### src/rtl/bus_port_endpoint.sv
// bus_port_endpoint
//   Device end of one arbiter port. Host packets are queued in a TX FIFO and
//   offered to the bus through the pndng/pop handshake. Bus packets arriving
//   on push are filtered by destination ID and queued in an RX FIFO for the
//   host.
//
// Ports
//   clk, reset          : single clock; synchronous active-low reset
//   pndng, D_pop, pop   : bus side of the TX FIFO (first-word fall-through)
//   push, D_push        : bus side of the RX filter
//   tx_valid/tx_data/tx_ready : host write into the TX FIFO
//   rx_valid/rx_data/rx_ready : host read from the RX FIFO (fall-through)
//   tx_count, rx_count  : FIFO occupancies
//   rx_overflow         : sticky, candidate dropped because RX was full
//   tx_underflow        : sticky, pop seen with TX empty
//   misroute_cnt        : saturating count of foreign-ID packets dropped
//
// Handshake: a transfer happens on a rising edge where the offering side's
// valid (tx_valid / pndng / rx_valid) and the taking side's ready
// (tx_ready / pop / rx_ready) are both high. Full and empty are judged from
// the occupancy registered before the edge, so a read never frees space for
// a same-cycle write and a write never feeds a same-cycle read.
module bus_port_endpoint #(
   parameter int          PCKG_SZ   = 16,
   parameter int          DEPTH     = 8,
   parameter logic [7:0]  MY_ID     = 8'h00,
   parameter logic [7:0]  BROADCAST = 8'hFF,
   localparam int         PW        = $clog2(DEPTH),
   localparam int         CW        = PW + 1
) (
   input  logic               clk,
   input  logic               reset,
   output logic               pndng,
   output logic [PCKG_SZ-1:0] D_pop,
   input  logic               pop,
   input  logic               push,
   input  logic [PCKG_SZ-1:0] D_push,
   input  logic               tx_valid,
   input  logic [PCKG_SZ-1:0] tx_data,
   output logic               tx_ready,
   output logic               rx_valid,
   output logic [PCKG_SZ-1:0] rx_data,
   input  logic               rx_ready,
   output logic [CW-1:0]      tx_count,
   output logic [CW-1:0]      rx_count,
   output logic               rx_overflow,
   output logic               tx_underflow,
   output logic [7:0]         misroute_cnt
);

   logic [PCKG_SZ-1:0] tx_mem_q [DEPTH];
   logic [PCKG_SZ-1:0] rx_mem_q [DEPTH];

   logic [PW-1:0] tx_wr_ptr_q, tx_wr_ptr_d, tx_rd_ptr_q, tx_rd_ptr_d;
   logic [PW-1:0] rx_wr_ptr_q, rx_wr_ptr_d, rx_rd_ptr_q, rx_rd_ptr_d;
   logic [CW-1:0] tx_count_q, tx_count_d, rx_count_q, rx_count_d;
   logic          rx_overflow_q, rx_overflow_d;
   logic          tx_underflow_q, tx_underflow_d;
   logic [7:0]    misroute_cnt_q, misroute_cnt_d;

   logic       tx_full, tx_empty, rx_full, rx_empty;
   logic       tx_wr, tx_rd, rx_wr, rx_rd;
   logic [7:0] rx_id;
   logic       rx_match;

   always_comb begin
      tx_full  = (tx_count_q == CW'(DEPTH));
      tx_empty = (tx_count_q == '0);
      rx_full  = (rx_count_q == CW'(DEPTH));
      rx_empty = (rx_count_q == '0);

      tx_wr = tx_valid && !tx_full;
      tx_rd = pop && !tx_empty;

      rx_id    = D_push[PCKG_SZ-1 -: 8];
      rx_match = (rx_id == MY_ID) || (rx_id == BROADCAST);
      rx_wr    = push && rx_match && !rx_full;
      rx_rd    = rx_ready && !rx_empty;

      // DEPTH is a power of two, so plain pointer overflow gives the wrap.
      tx_wr_ptr_d = tx_wr ? tx_wr_ptr_q + PW'(1) : tx_wr_ptr_q;
      tx_rd_ptr_d = tx_rd ? tx_rd_ptr_q + PW'(1) : tx_rd_ptr_q;
      rx_wr_ptr_d = rx_wr ? rx_wr_ptr_q + PW'(1) : rx_wr_ptr_q;
      rx_rd_ptr_d = rx_rd ? rx_rd_ptr_q + PW'(1) : rx_rd_ptr_q;

      tx_count_d = tx_count_q;
      if (tx_wr && !tx_rd) tx_count_d = tx_count_q + CW'(1);
      if (!tx_wr && tx_rd) tx_count_d = tx_count_q - CW'(1);

      rx_count_d = rx_count_q;
      if (rx_wr && !rx_rd) rx_count_d = rx_count_q + CW'(1);
      if (!rx_wr && rx_rd) rx_count_d = rx_count_q - CW'(1);

      rx_overflow_d  = rx_overflow_q  | (push && rx_match && rx_full);
      tx_underflow_d = tx_underflow_q | (pop && tx_empty);

      misroute_cnt_d = misroute_cnt_q;
      if (push && !rx_match && (misroute_cnt_q != 8'hFF))
         misroute_cnt_d = misroute_cnt_q + 8'd1;
   end

   always_ff @(posedge clk) begin
      if (!reset) begin
         tx_wr_ptr_q    <= '0;
         tx_rd_ptr_q    <= '0;
         rx_wr_ptr_q    <= '0;
         rx_rd_ptr_q    <= '0;
         tx_count_q     <= '0;
         rx_count_q     <= '0;
         rx_overflow_q  <= 1'b0;
         tx_underflow_q <= 1'b0;
         misroute_cnt_q <= '0;
      end else begin
         tx_wr_ptr_q    <= tx_wr_ptr_d;
         tx_rd_ptr_q    <= tx_rd_ptr_d;
         rx_wr_ptr_q    <= rx_wr_ptr_d;
         rx_rd_ptr_q    <= rx_rd_ptr_d;
         tx_count_q     <= tx_count_d;
         rx_count_q     <= rx_count_d;
         rx_overflow_q  <= rx_overflow_d;
         tx_underflow_q <= tx_underflow_d;
         misroute_cnt_q <= misroute_cnt_d;
      end
   end

   // Storage is not reset; occupancy alone decides what is valid. Writes are
   // still blocked in the reset cycle so a strobe there leaves no trace.
   always_ff @(posedge clk) begin
      if (reset && tx_wr) tx_mem_q[tx_wr_ptr_q] <= tx_data;
      if (reset && rx_wr) rx_mem_q[rx_wr_ptr_q] <= D_push;
   end

   assign pndng        = !tx_empty;
   assign tx_ready     = !tx_full;
   assign D_pop        = tx_mem_q[tx_rd_ptr_q];
   assign rx_valid     = !rx_empty;
   assign rx_data      = rx_mem_q[rx_rd_ptr_q];
   assign tx_count     = tx_count_q;
   assign rx_count     = rx_count_q;
   assign rx_overflow  = rx_overflow_q;
   assign tx_underflow = tx_underflow_q;
   assign misroute_cnt = misroute_cnt_q;

endmodule

### config.mk
export PLATFORM = ihp-sg13g2
export DESIGN_NAME = bus_port_endpoint
export DESIGN_NICKNAME = d
export VERILOG_FILES = /design/src/rtl/bus_port_endpoint.sv
export SDC_FILE = /design/constraint.sdc
export NUM_CORES = 1
export LEC_CHECK = 0
export BUFFER_PORTS_ARGS = -buffer_cell sg13g2_buf_4
export CAP_MARGIN = 0
export CORE_MARGIN = 22
export CORE_UTILIZATION = 55
export CTS_BUF_LIST = sg13g2_buf_2 sg13g2_buf_4 sg13g2_buf_8
export DETAILED_ROUTE_END_ITERATION = 6
export MAX_ROUTING_LAYER = Metal4
export PLACE_DENSITY_LB_ADDON = 0.25
export SLEW_MARGIN = 15
export SYNTH_ARGS = -nofsm -noshare
export SYNTH_HDL_FRONTEND = slang
export SYNTH_SLANG_ARGS = --single-unit
### constraint.sdc
create_clock -name clk -period 1.59 [get_ports clk]
set_input_delay 0.2385 -clock clk [delete_from_list [all_inputs] [get_ports clk]]
set_output_delay 0.2385 -clock clk [all_outputs]
set_load 0.01 [all_outputs]
### ihp-sg13g2_excerpts/config.mk
# Excerpt of ihp-sg13g2/config.mk
# A value set with ?= is a default, which the design's own settings replace.
export DONT_USE_CELLS += \
sg13g2_lgcp_1 \
sg13g2_sighold \
sg13g2_slgcp_1 \
sg13g2_dfrbp_2
export MIN_ROUTING_LAYER    ?= Metal2
export MAX_ROUTING_LAYER    ?= Metal5
### ihp-sg13g2_excerpts/tech.lef
# Excerpt of ihp-sg13g2/lef/sg13g2_tech.lef
LAYER Metal2
  TYPE ROUTING ;
  DIRECTION VERTICAL ;
  PITCH 0.48 ;
  WIDTH 0.20 ;
END Metal2
LAYER Metal3
  TYPE ROUTING ;
  DIRECTION HORIZONTAL ;
  PITCH 0.42 ;
  WIDTH 0.20 ;
END Metal3
LAYER Metal4
  TYPE ROUTING ;
  DIRECTION VERTICAL ;
  PITCH 0.48 ;
  WIDTH 0.20 ;
END Metal4
LAYER Metal5
  TYPE ROUTING ;
  DIRECTION HORIZONTAL ;
  PITCH 0.42 ;
  WIDTH 0.20 ;
END Metal5
# Excerpt of ihp-sg13g2/lef/sg13g2_stdcell.lef
SITE CoreSite
  CLASS CORE ;
  SIZE 0.48 BY 3.78 ;
END CoreSite
### ihp-sg13g2_excerpts/setRC.tcl
# Excerpt of ihp-sg13g2/setRC.tcl
# Resistance in kohm and capacitance in pF, per um of wire. Final timing uses extracted values instead.
set_layer_rc -layer Metal2 -resistance 2.53519E-03 -capacitance 1.69121E-04
set_layer_rc -layer Metal3 -resistance 1.54329E-03 -capacitance 1.82832E-04
set_layer_rc -layer Metal4 -resistance 6.31424E-04 -capacitance 1.66454E-04
set_layer_rc -layer Metal5 -resistance 6.84051E-04 -capacitance 8.57431E-05
set_wire_rc -signal -resistance 2.07259E-03 -capacitance 1.73072E-04
set_wire_rc -clock -resistance 2.48603E-03 -capacitance 1.44812E-04
### ihp-sg13g2_excerpts/cells.lib
/* Parts of the Liberty data used for synthesis and timing (excerpt, values as in the source). It
   holds, for a selection of cell families, the type with the most total area after synthesis. It
   also covers part of the worst setup path after layout. Some of that path's arcs have their delay
   table, with only the index points near the path's slews and loads. Further tables are examples,
   with their first few index points only. Everything else is left out. */
/* ihp-sg13g2/lib/sg13g2_stdcell_typ_1p20V_25C.lib */
library (sg13g2_stdcell_typ_1p20V_25C) {
  delay_model : table_lookup;
  capacitive_load_unit (1,pf);
  leakage_power_unit : "1pW";
  time_unit : "1ns";
  voltage_unit : "1V";
  nom_temperature : 25;
  nom_voltage : 1.2;
  operating_conditions (sg13g2_stdcell_typ_1p20V_25C) {
    process : 1;
    temperature : 25;
    voltage : 1.2;
  }
  lu_table_template (TIMING_DELAY_7x7ds1) {
    variable_1 : input_net_transition;
    variable_2 : total_output_net_capacitance;
  }
  power_lut_template (passive_POWER_7x1ds1) {
    variable_1 : input_transition_time;
  }
  cell (sg13g2_buf_4) {
    area : 14.5152;
    pin (X) {
      direction : "output";
      function : "A";
      max_capacitance : 1.2;
      timing () {
        related_pin : "A";
        timing_sense : positive_unate;
        timing_type : combinational;
        cell_rise (TIMING_DELAY_7x7ds1) {
          index_1 ("0.0186, 0.0966");
          index_2 ("0.001, 0.0936, 0.156");
          values ( \
            "0.0708627, 0.146472, 0.190494", \
            "0.112562, 0.189354, 0.233147" \
          );
        }
        cell_fall (TIMING_DELAY_7x7ds1) {
          index_1 ("0.0186, 0.0966, 0.174");
          index_2 ("0.001, 0.0936");
          values ( \
            "0.0624446, 0.126646", \
            "0.0998451, 0.165055", \
            "0.124525, 0.191821" \
          );
        }
      }
    }
    pin (A) {
      direction : "input";
      capacitance : 0.00370215;
    }
  }
  cell (sg13g2_buf_8) {
    area : 23.5872;
    pin (X) {
      direction : "output";
      function : "A";
      max_capacitance : 2.4;
      timing () {
        related_pin : "A";
        timing_sense : positive_unate;
        timing_type : combinational;
        cell_rise (TIMING_DELAY_7x7ds1) {
          index_1 ("0.0186, 0.0966");
          index_2 ("0.001, 0.1872");
          values ( \
            "0.0558704, 0.128711", \
            "0.0936785, 0.167695" \
          );
        }
      }
    }
    pin (A) {
      direction : "input";
      capacitance : 0.00856578;
    }
  }
  cell (sg13g2_dfrbpq_1) {
    area : 48.9888;
    cell_leakage_power : 510.516;
    pin (Q) {
      direction : "output";
      function : "IQ";
      max_capacitance : 0.3;
      timing () {
        related_pin : "CLK";
        timing_sense : non_unate;
        timing_type : rising_edge;
        cell_rise (TIMING_DELAY_7x7ds1) {
          index_1 ("0.0186, 0.0966");
          index_2 ("0.001, 0.0234, 0.039");
          values ( \
            "0.156312, 0.221556, 0.264872", \
            "0.193883, 0.259702, 0.303134" \
          );
        }
      }
    }
    pin (CLK) {
      direction : "input";
      capacitance : 0.00276968;
      internal_power () {
        rise_power (passive_POWER_7x1ds1) {
          index_1 ("0.0186, 0.0966, 0.174");
          values ( \
            "0.0110468, 0.0106605, 0.0106869" \
          );
        }
      }
    }
    pin (D) {
      direction : "input";
      capacitance : 0.00141962;
    }
    pin (RESET_B) {
      direction : "input";
      capacitance : 0.00508666;
    }
    ff (IQ,IQN) {
      clear : "RESET_B'";
      clocked_on : "CLK";
      next_state : "D";
    }
  }
  cell (sg13g2_mux2_1) {
    area : 18.144;
    cell_leakage_power : 246.339;
    pin (X) {
      direction : "output";
      function : "(!S*A0)+(S*A1)";
      max_capacitance : 0.3;
      timing () {
        related_pin : "A1";
        timing_sense : positive_unate;
        timing_type : combinational;
        cell_fall (TIMING_DELAY_7x7ds1) {
          index_1 ("0.0186, 0.0966");
          index_2 ("0.001, 0.0234");
          values ( \
            "0.0969935, 0.171768", \
            "0.128675, 0.204437" \
          );
        }
      }
    }
    pin (A0) {
      direction : "input";
      capacitance : 0.00278055;
    }
    pin (A1) {
      direction : "input";
      capacitance : 0.00288461;
    }
    pin (S) {
      direction : "input";
      capacitance : 0.00505031;
    }
  }
  cell (sg13g2_o21ai_1) {
    area : 9.072;
    cell_leakage_power : 126.64;
    pin (Y) {
      direction : "output";
      function : "!((A1+A2)*B1)";
      max_capacitance : 0.3;
    }
    pin (A1) {
      direction : "input";
      capacitance : 0.00337155;
    }
    pin (A2) {
      direction : "input";
      capacitance : 0.0033406;
    }
    pin (B1) {
      direction : "input";
      capacitance : 0.00320963;
    }
  }
}
* Word-level counts from Yosys, hierarchy flattened
Memory sizes are Yosys's and may differ from the RTL's. A register that Yosys moved wholly into a read port is not among the register bits.
Cells that the tools add are included.
** Storage, ports and cells
- Memories :: 2
- RAM bits :: 256
- Register bits after elaboration :: 30
- Output and inout bits :: 53
** Cells by class
- Reduce and logical (&&, ||, !) cells :: 30
- Equality and inequality tests :: 4
- Mux-type cells :: 12
- Bitwise logic cells :: 2
- $add $sub $neg :: 9
** Memory list
- rx_mem_q :: depth 8, width 16, rd ports 1, clocked after Yosys merged registers in 1, write ports 1, line 52 : logic [PCKG_SZ-1:0] rx_mem_q [DEPTH];
- tx_mem_q :: depth 8, width 16, rd ports 1, clocked after Yosys merged registers in 1, write ports 1, line 51 : logic [PCKG_SZ-1:0] tx_mem_q [DEPTH];
** Operators with widths (count)
- $mux W4 :: 4
- $logic_and A1 B1 Y1 :: 15
- $add A3 B1 Y3 const B :: 4
- $mux W3 :: 4
- $logic_not A1 Y1 :: 9
- $add A4 B1 Y4 const B :: 2
- $add A8 B1 Y8 const B :: 1
- $eq A4 B4 Y1 const B :: 2
- $eq A8 B8 Y1 const B :: 1
- $logic_not A4 Y1 :: 2
- $logic_not A8 Y1 :: 1
- $ne A8 B8 Y1 const B :: 1
- $sub A4 B1 Y4 const B :: 2
- $mux W1 :: 4
- $reduce_bool A2 Y1 :: 2
- $or A1 B1 Y1 :: 2
- $logic_or A1 B1 Y1 :: 1

* Longest topological paths before layout
- Depth after elaboration :: 7
- Depth in mapped cells :: 9

* Worst setup path before layout
OpenSTA, ideal clock, no wires.
- Path kind :: input-to-reg
- Start :: input port D_push[15]
- End :: memory rx_mem_q[0][10]
- Required time :: 1472 ps
- Path slack :: 251 ps
- Cell stages on the path :: 9
- Buffers on the path :: 4
- Arrival :: 1221 ps
- Setup time :: 118 ps
- Path through :: buf_8 -> and4_1 -> a22oi_1 -> nand3b_1 -> buf_4 -> or4_1 -> buf_8 -> buf_16 -> mux2_1
** On the way
- Longest elaborated chain between the ends :: 7
** RTL lines
- start, declared :: line 37 : input logic [PCKG_SZ-1:0] D_push,
- $eq A8 B8 Y1 or $logic_not A8 Y1 (tied branches) :: line 76 : rx_match = (rx_id == MY_ID) || (rx_id == BROADCAST);
- $logic_or A1 B1 Y1 (*) :: line 76
- $logic_and A1 B1 Y1 (*) (2 in series) :: line 77 : rx_wr = push && rx_match && !rx_full;
- $logic_and A1 B1 Y1 (*) :: line 130 : if (reset && rx_wr) rx_mem_q[rx_wr_ptr_q] <= D_push;
- $mux W1 (*) :: line 130
- $mux W1 (not written as such) (*) :: line 130
- end, declared :: line 52
Every way passes the cells marked *; elsewhere a longest branch is shown, timed or not.

* Cells and area after synthesis, for the excerpt's cell types
** Instances and area
- dfrbpq_1 :: count 292, area 14304.7 um^2
- mux2_1 :: count 246, area 4463.4 um^2
- o21ai_1 :: count 50, area 453.6 um^2
- buf_8 :: count 12, area 283.0 um^2
- buf_4 :: count 8, area 116.1 um^2
- other types (30) :: count 363, area 5151.0 um^2
- all cells :: count 971, area 24772.0 um^2

* Cell delays on the worst setup path of the routed design
Extracted parasitics: loads include the wires, and delays are computed at the effective capacitance, not at the whole load.
** Launch
- Path kind :: reg-to-output
- Clock arrival at the launching flip-flop :: 0.2835 ns
** Arc by arc
- dfrbpq_1 :: pins CLK to Q, edge in and out rise to rise, wire delay to the input 0.0000 ns, input slew 0.0311 ns, load 0.0188 pF, cell delay 0.2140 ns, output arrival 0.4975 ns
- buf_4 :: pins A to X, edge in and out rise to rise, wire delay to the input 0.0003 ns, input slew 0.0838 ns, load 0.0516 pF, cell delay 0.1470 ns, output arrival 0.6449 ns
- buf_8 :: pins A to X, edge in and out rise to rise, wire delay to the input 0.0011 ns, input slew 0.0674 ns, load 0.1108 pF, cell delay 0.1208 ns, output arrival 0.7667 ns
- mux4_1 :: pins S0 to X, edge in and out rise to fall, wire delay to the input 0.0033 ns, input slew 0.0682 ns, load 0.0102 pF, cell delay 0.2533 ns, output arrival 1.0233 ns
- mux2_1 :: pins A1 to X, edge in and out fall to fall, wire delay to the input 0.0001 ns, input slew 0.0591 ns, load 0.0088 pF, cell delay 0.1398 ns, output arrival 1.1632 ns
- buf_4 :: pins A to X, edge in and out fall to fall, wire delay to the input 0.0001 ns, input slew 0.0507 ns, load 0.0125 pF, cell delay 0.0858 ns, output arrival 1.2492 ns
** At the end point
- Arrival :: 1.2494 ns
- Required time :: 1.3515 ns
- Path slack :: 0.1021 ns

==> flow_metrics.tcl <==
set metrics [dict create \
    power.density_mw_per_mm2 614 \
    finalMaxSlewViolations 0 \
    diodes 0 \
    slowest_stage "mux4_1" \
    start_util 0.563 \
    drv_fanout 0 \
    clock-sinks 292 \
    grt_pass1_wl_um 63100 \
    dr.pass1.iters 4 \
    drtIter0Drc 373 \
    routedWlPerCell_um 28.7 \
    setup_viol 0 \
    core-area_sq_mm 0.0440 \
    ys_top_cells_by_area "dfrbpq_1 58%, mux2_1 18%, mux4_1 9.8%" \
    wl_metal2_um 21500 \
    synth_compound_area_frac 0.0248 \
    rsz0062_at_grt "yes" \
    insertion_delay_ps 290 \
    grt_antenna_before_repair 0 \
    synth_comb_area_leader "multiplexers" \
    ir_drop_mv 7.47 \
    clock_path_buffers 3 \
    multiInputGateArea_sq_mm 0.00902 \
    cp.required_ps 1350 \
    die_h_um 256 \
    fin_tns_setup_ps 0 \
    yosysMostFrequentCell "dfrbpq_1" \
    utilization 0.668 \
    synth_ff_type "dfrbpq_1" \
    cts-root-buf "buf_8" \
    path_clk_slew_ps 30 \
    nNetsFinal 1432 \
    dr_wl_metal3_um 18200 \
    synth_warnings 1 \
    ioPinCount 91 \
    synth.top_cell.area_share 0.577 \
    hold_viol 0 \
    min_to "tx_underflow" \
    grt_max_degree 9 \
    reg2reg_from "tx_count[1]" \
    cp.arrival_ps 1250 \
    yosysTopAreaCell "dfrbpq_1" \
    cts_setup_buffers 0 \
    cts_buffers 46 \
    seq_area_sq_mm 0.0143 \
    crit_path_max_fanout 8 \
    slew_headroom 0.842 \
    final_antenna_net_count 0 \
    drc 0 \
    critical_path_class "reg2out" \
    min_from "pop" \
    critPathMaxStageDelay_ps 250 \
    synth.area.mux_share 0.279 \
    synth-simple-area-share 0.0488 \
    gp_congestion 0.631 \
    period_minus_slack_ps 1490 \
    hold_path_depth 3 \
    cts_tree "built" \
    syn_avg_cell_area_sq_um 25.5 \
    via_per_inst 5.63 \
    tap_cells 0 \
    syn-instance-count 971 \
    area.growth.synth_to_final_pct 18.7 \
    critPathCaptureType "output port" \
    overflow 0 \
    rows 55 \
    hp-class "in2reg" \
    p_leak_nw 1120 \
    maxCapViolations 0 \
    metal4_length_um 349 \
    fill_cells 1943 \
    outcome "complete, no violations" \
    num_vias 7864 \
    die_x_um 256 \
    grt_pass1_vias 8944 \
    seq_area_frac_synth 0.577 \
    ys_ff_latch 292 \
    r2r_end "tx_mem_q[0][9]" \
    synth_common_cells "292 x dfrbpq_1, 246 x mux2_1, 64 x mux4_1" \
    dieArea_sq_mm 0.0657 \
    start_kind "flip-flop" \
    ff2ff_path_depth 7 \
    crit_chain "buf_4 -> buf_8 -> mux4_1 -> mux2_1 -> buf_4" \
    worst_path_most_repeated_cell "buf_4" \
    fin_crit_sh 0.936 \
    grt.total_usage 0.114 \
    htreeDepth 3 \
    drive_above_1_share 0.152 \
    hpwlAfterDp_um 29700 \
    syn_area_sq_mm 0.0248 \
    wl_um 40100 \
    tightestPinTransition_ps 397 \
    fmax_ghz 0.672 \
    synthXorXnorAreaFrac 0.0117 \
    rrSetupSlack_ps 190 \
    fin_worst_skew_ps 7.90 \
    io_buffers 90 \
    synth_cell_types 35 \
]
[worst max path at each step]
stage,depth (start not counted),from,slack (ps),to
2_1_floorplan,9,D_push[15],250,rx_mem_q[0][10]
3_3_place_gp,8,D_push[10],80,rx_mem_q[1][8]
3_5_place_dp,7,D_push[10],60,rx_mem_q[3][2]
4_1_cts,5,flip-flop,6,D_pop[15]
5_1_grt,5,flip-flop,-5,D_pop[10]
6_report,5,flip-flop,100,D_pop[9]
[area by class of cell]
cell class                 instances  share of cell area
clock buffer                      50              0.0401
multi-input combinational        517               0.307
clock inverter                     1            0.000185
timing repair buffer             185              0.0832
sequential                       292               0.487
tie                              292              0.0721
inverter                          60              0.0111
[placed cells by master (no fill, tap or decap), drive strengths merged, types with 4 or more instances in the layout]
cell    count
o21ai      50
nand2      19
nand3       8
xor2       11
tiehi     292
inv        61
mux2      246
or4         4
and2       13
nand4      12
a21o        5
mux4       64
nor3        8
dfrbpq    292
a21oi       9
xnor2       9
nor4       14
buf       235
nor2       32
[what timing repair did]
action                                  4_1_cts  5_1_grt
endpoints found under the setup margin       10       23
resized for setup                             4       13
hold buffers                                  0        0
[per-layer routing]
layer,share of wire,vias to the layer above,track usage
Metal5,0,-,-
Metal4,0.0087,0,0
Metal3,0.45,56,0.137
Metal2,0.54,3514,0.197
Metal1,-,4294,-
[cells by family (layout without fill, tap and decap cells)]
| kind of cell | Yosys count | after routing |
|---|---|---|
| AO/OA/AOI/OAI | 65 | 65 |
| XOR/XNOR | 20 | 20 |
| buffers and inverters | 161 | 296 |
| flip-flops | 292 | 292 |
| multiplexers | 310 | 310 |
| other | 1 | 292 |
| AND/OR/NAND/NOR | 122 | 122 |
[sequential cells by signal, summed over array words and instances (netlist names), named ones only]
name,flops
misroute_cnt,8
rx_count,4
rx_mem_q,128
rx_overflow,1
rx_rd_ptr_q,3
rx_wr_ptr_q,3
tx_count,4
tx_mem_q,128
tx_rd_ptr_q,3
tx_underflow,1
tx_wr_ptr_q,3
[per-stage QoR]
step | cell area (sq um) | total power [mW] | hold WS, ps | instances | setup slack [ps]
detailed placement | 28100 | 14.1 | 290 | 1346 | 63.1
global placement | 28100 | 14.0 | 280 | 1346 | 78.8
finish | 29400 | 18.1 | 148 | 1397 | 102
CTS | 29300 | 18.1 | 130 | 1397 | 5.87
global route | 29400 | 18.7 | 116 | 1397 | -5.33
floorplan | 26900 | 12.9 | 276 | 1262 | 251
[power by group]
group	internal, mW	total (mW)	switching [mW]
logic	1.75	2.90	1.15
clock network	2.32	4.11	1.80
registers	10.7	11.0	0.310
[worst max-delay path: cells and delay by family (launching register included)]
kind,cells,cell delay (ps)
buffers and inverters,3,360
muxes,2,390
DFF,1,210
(Power assumes the default switching activity.)
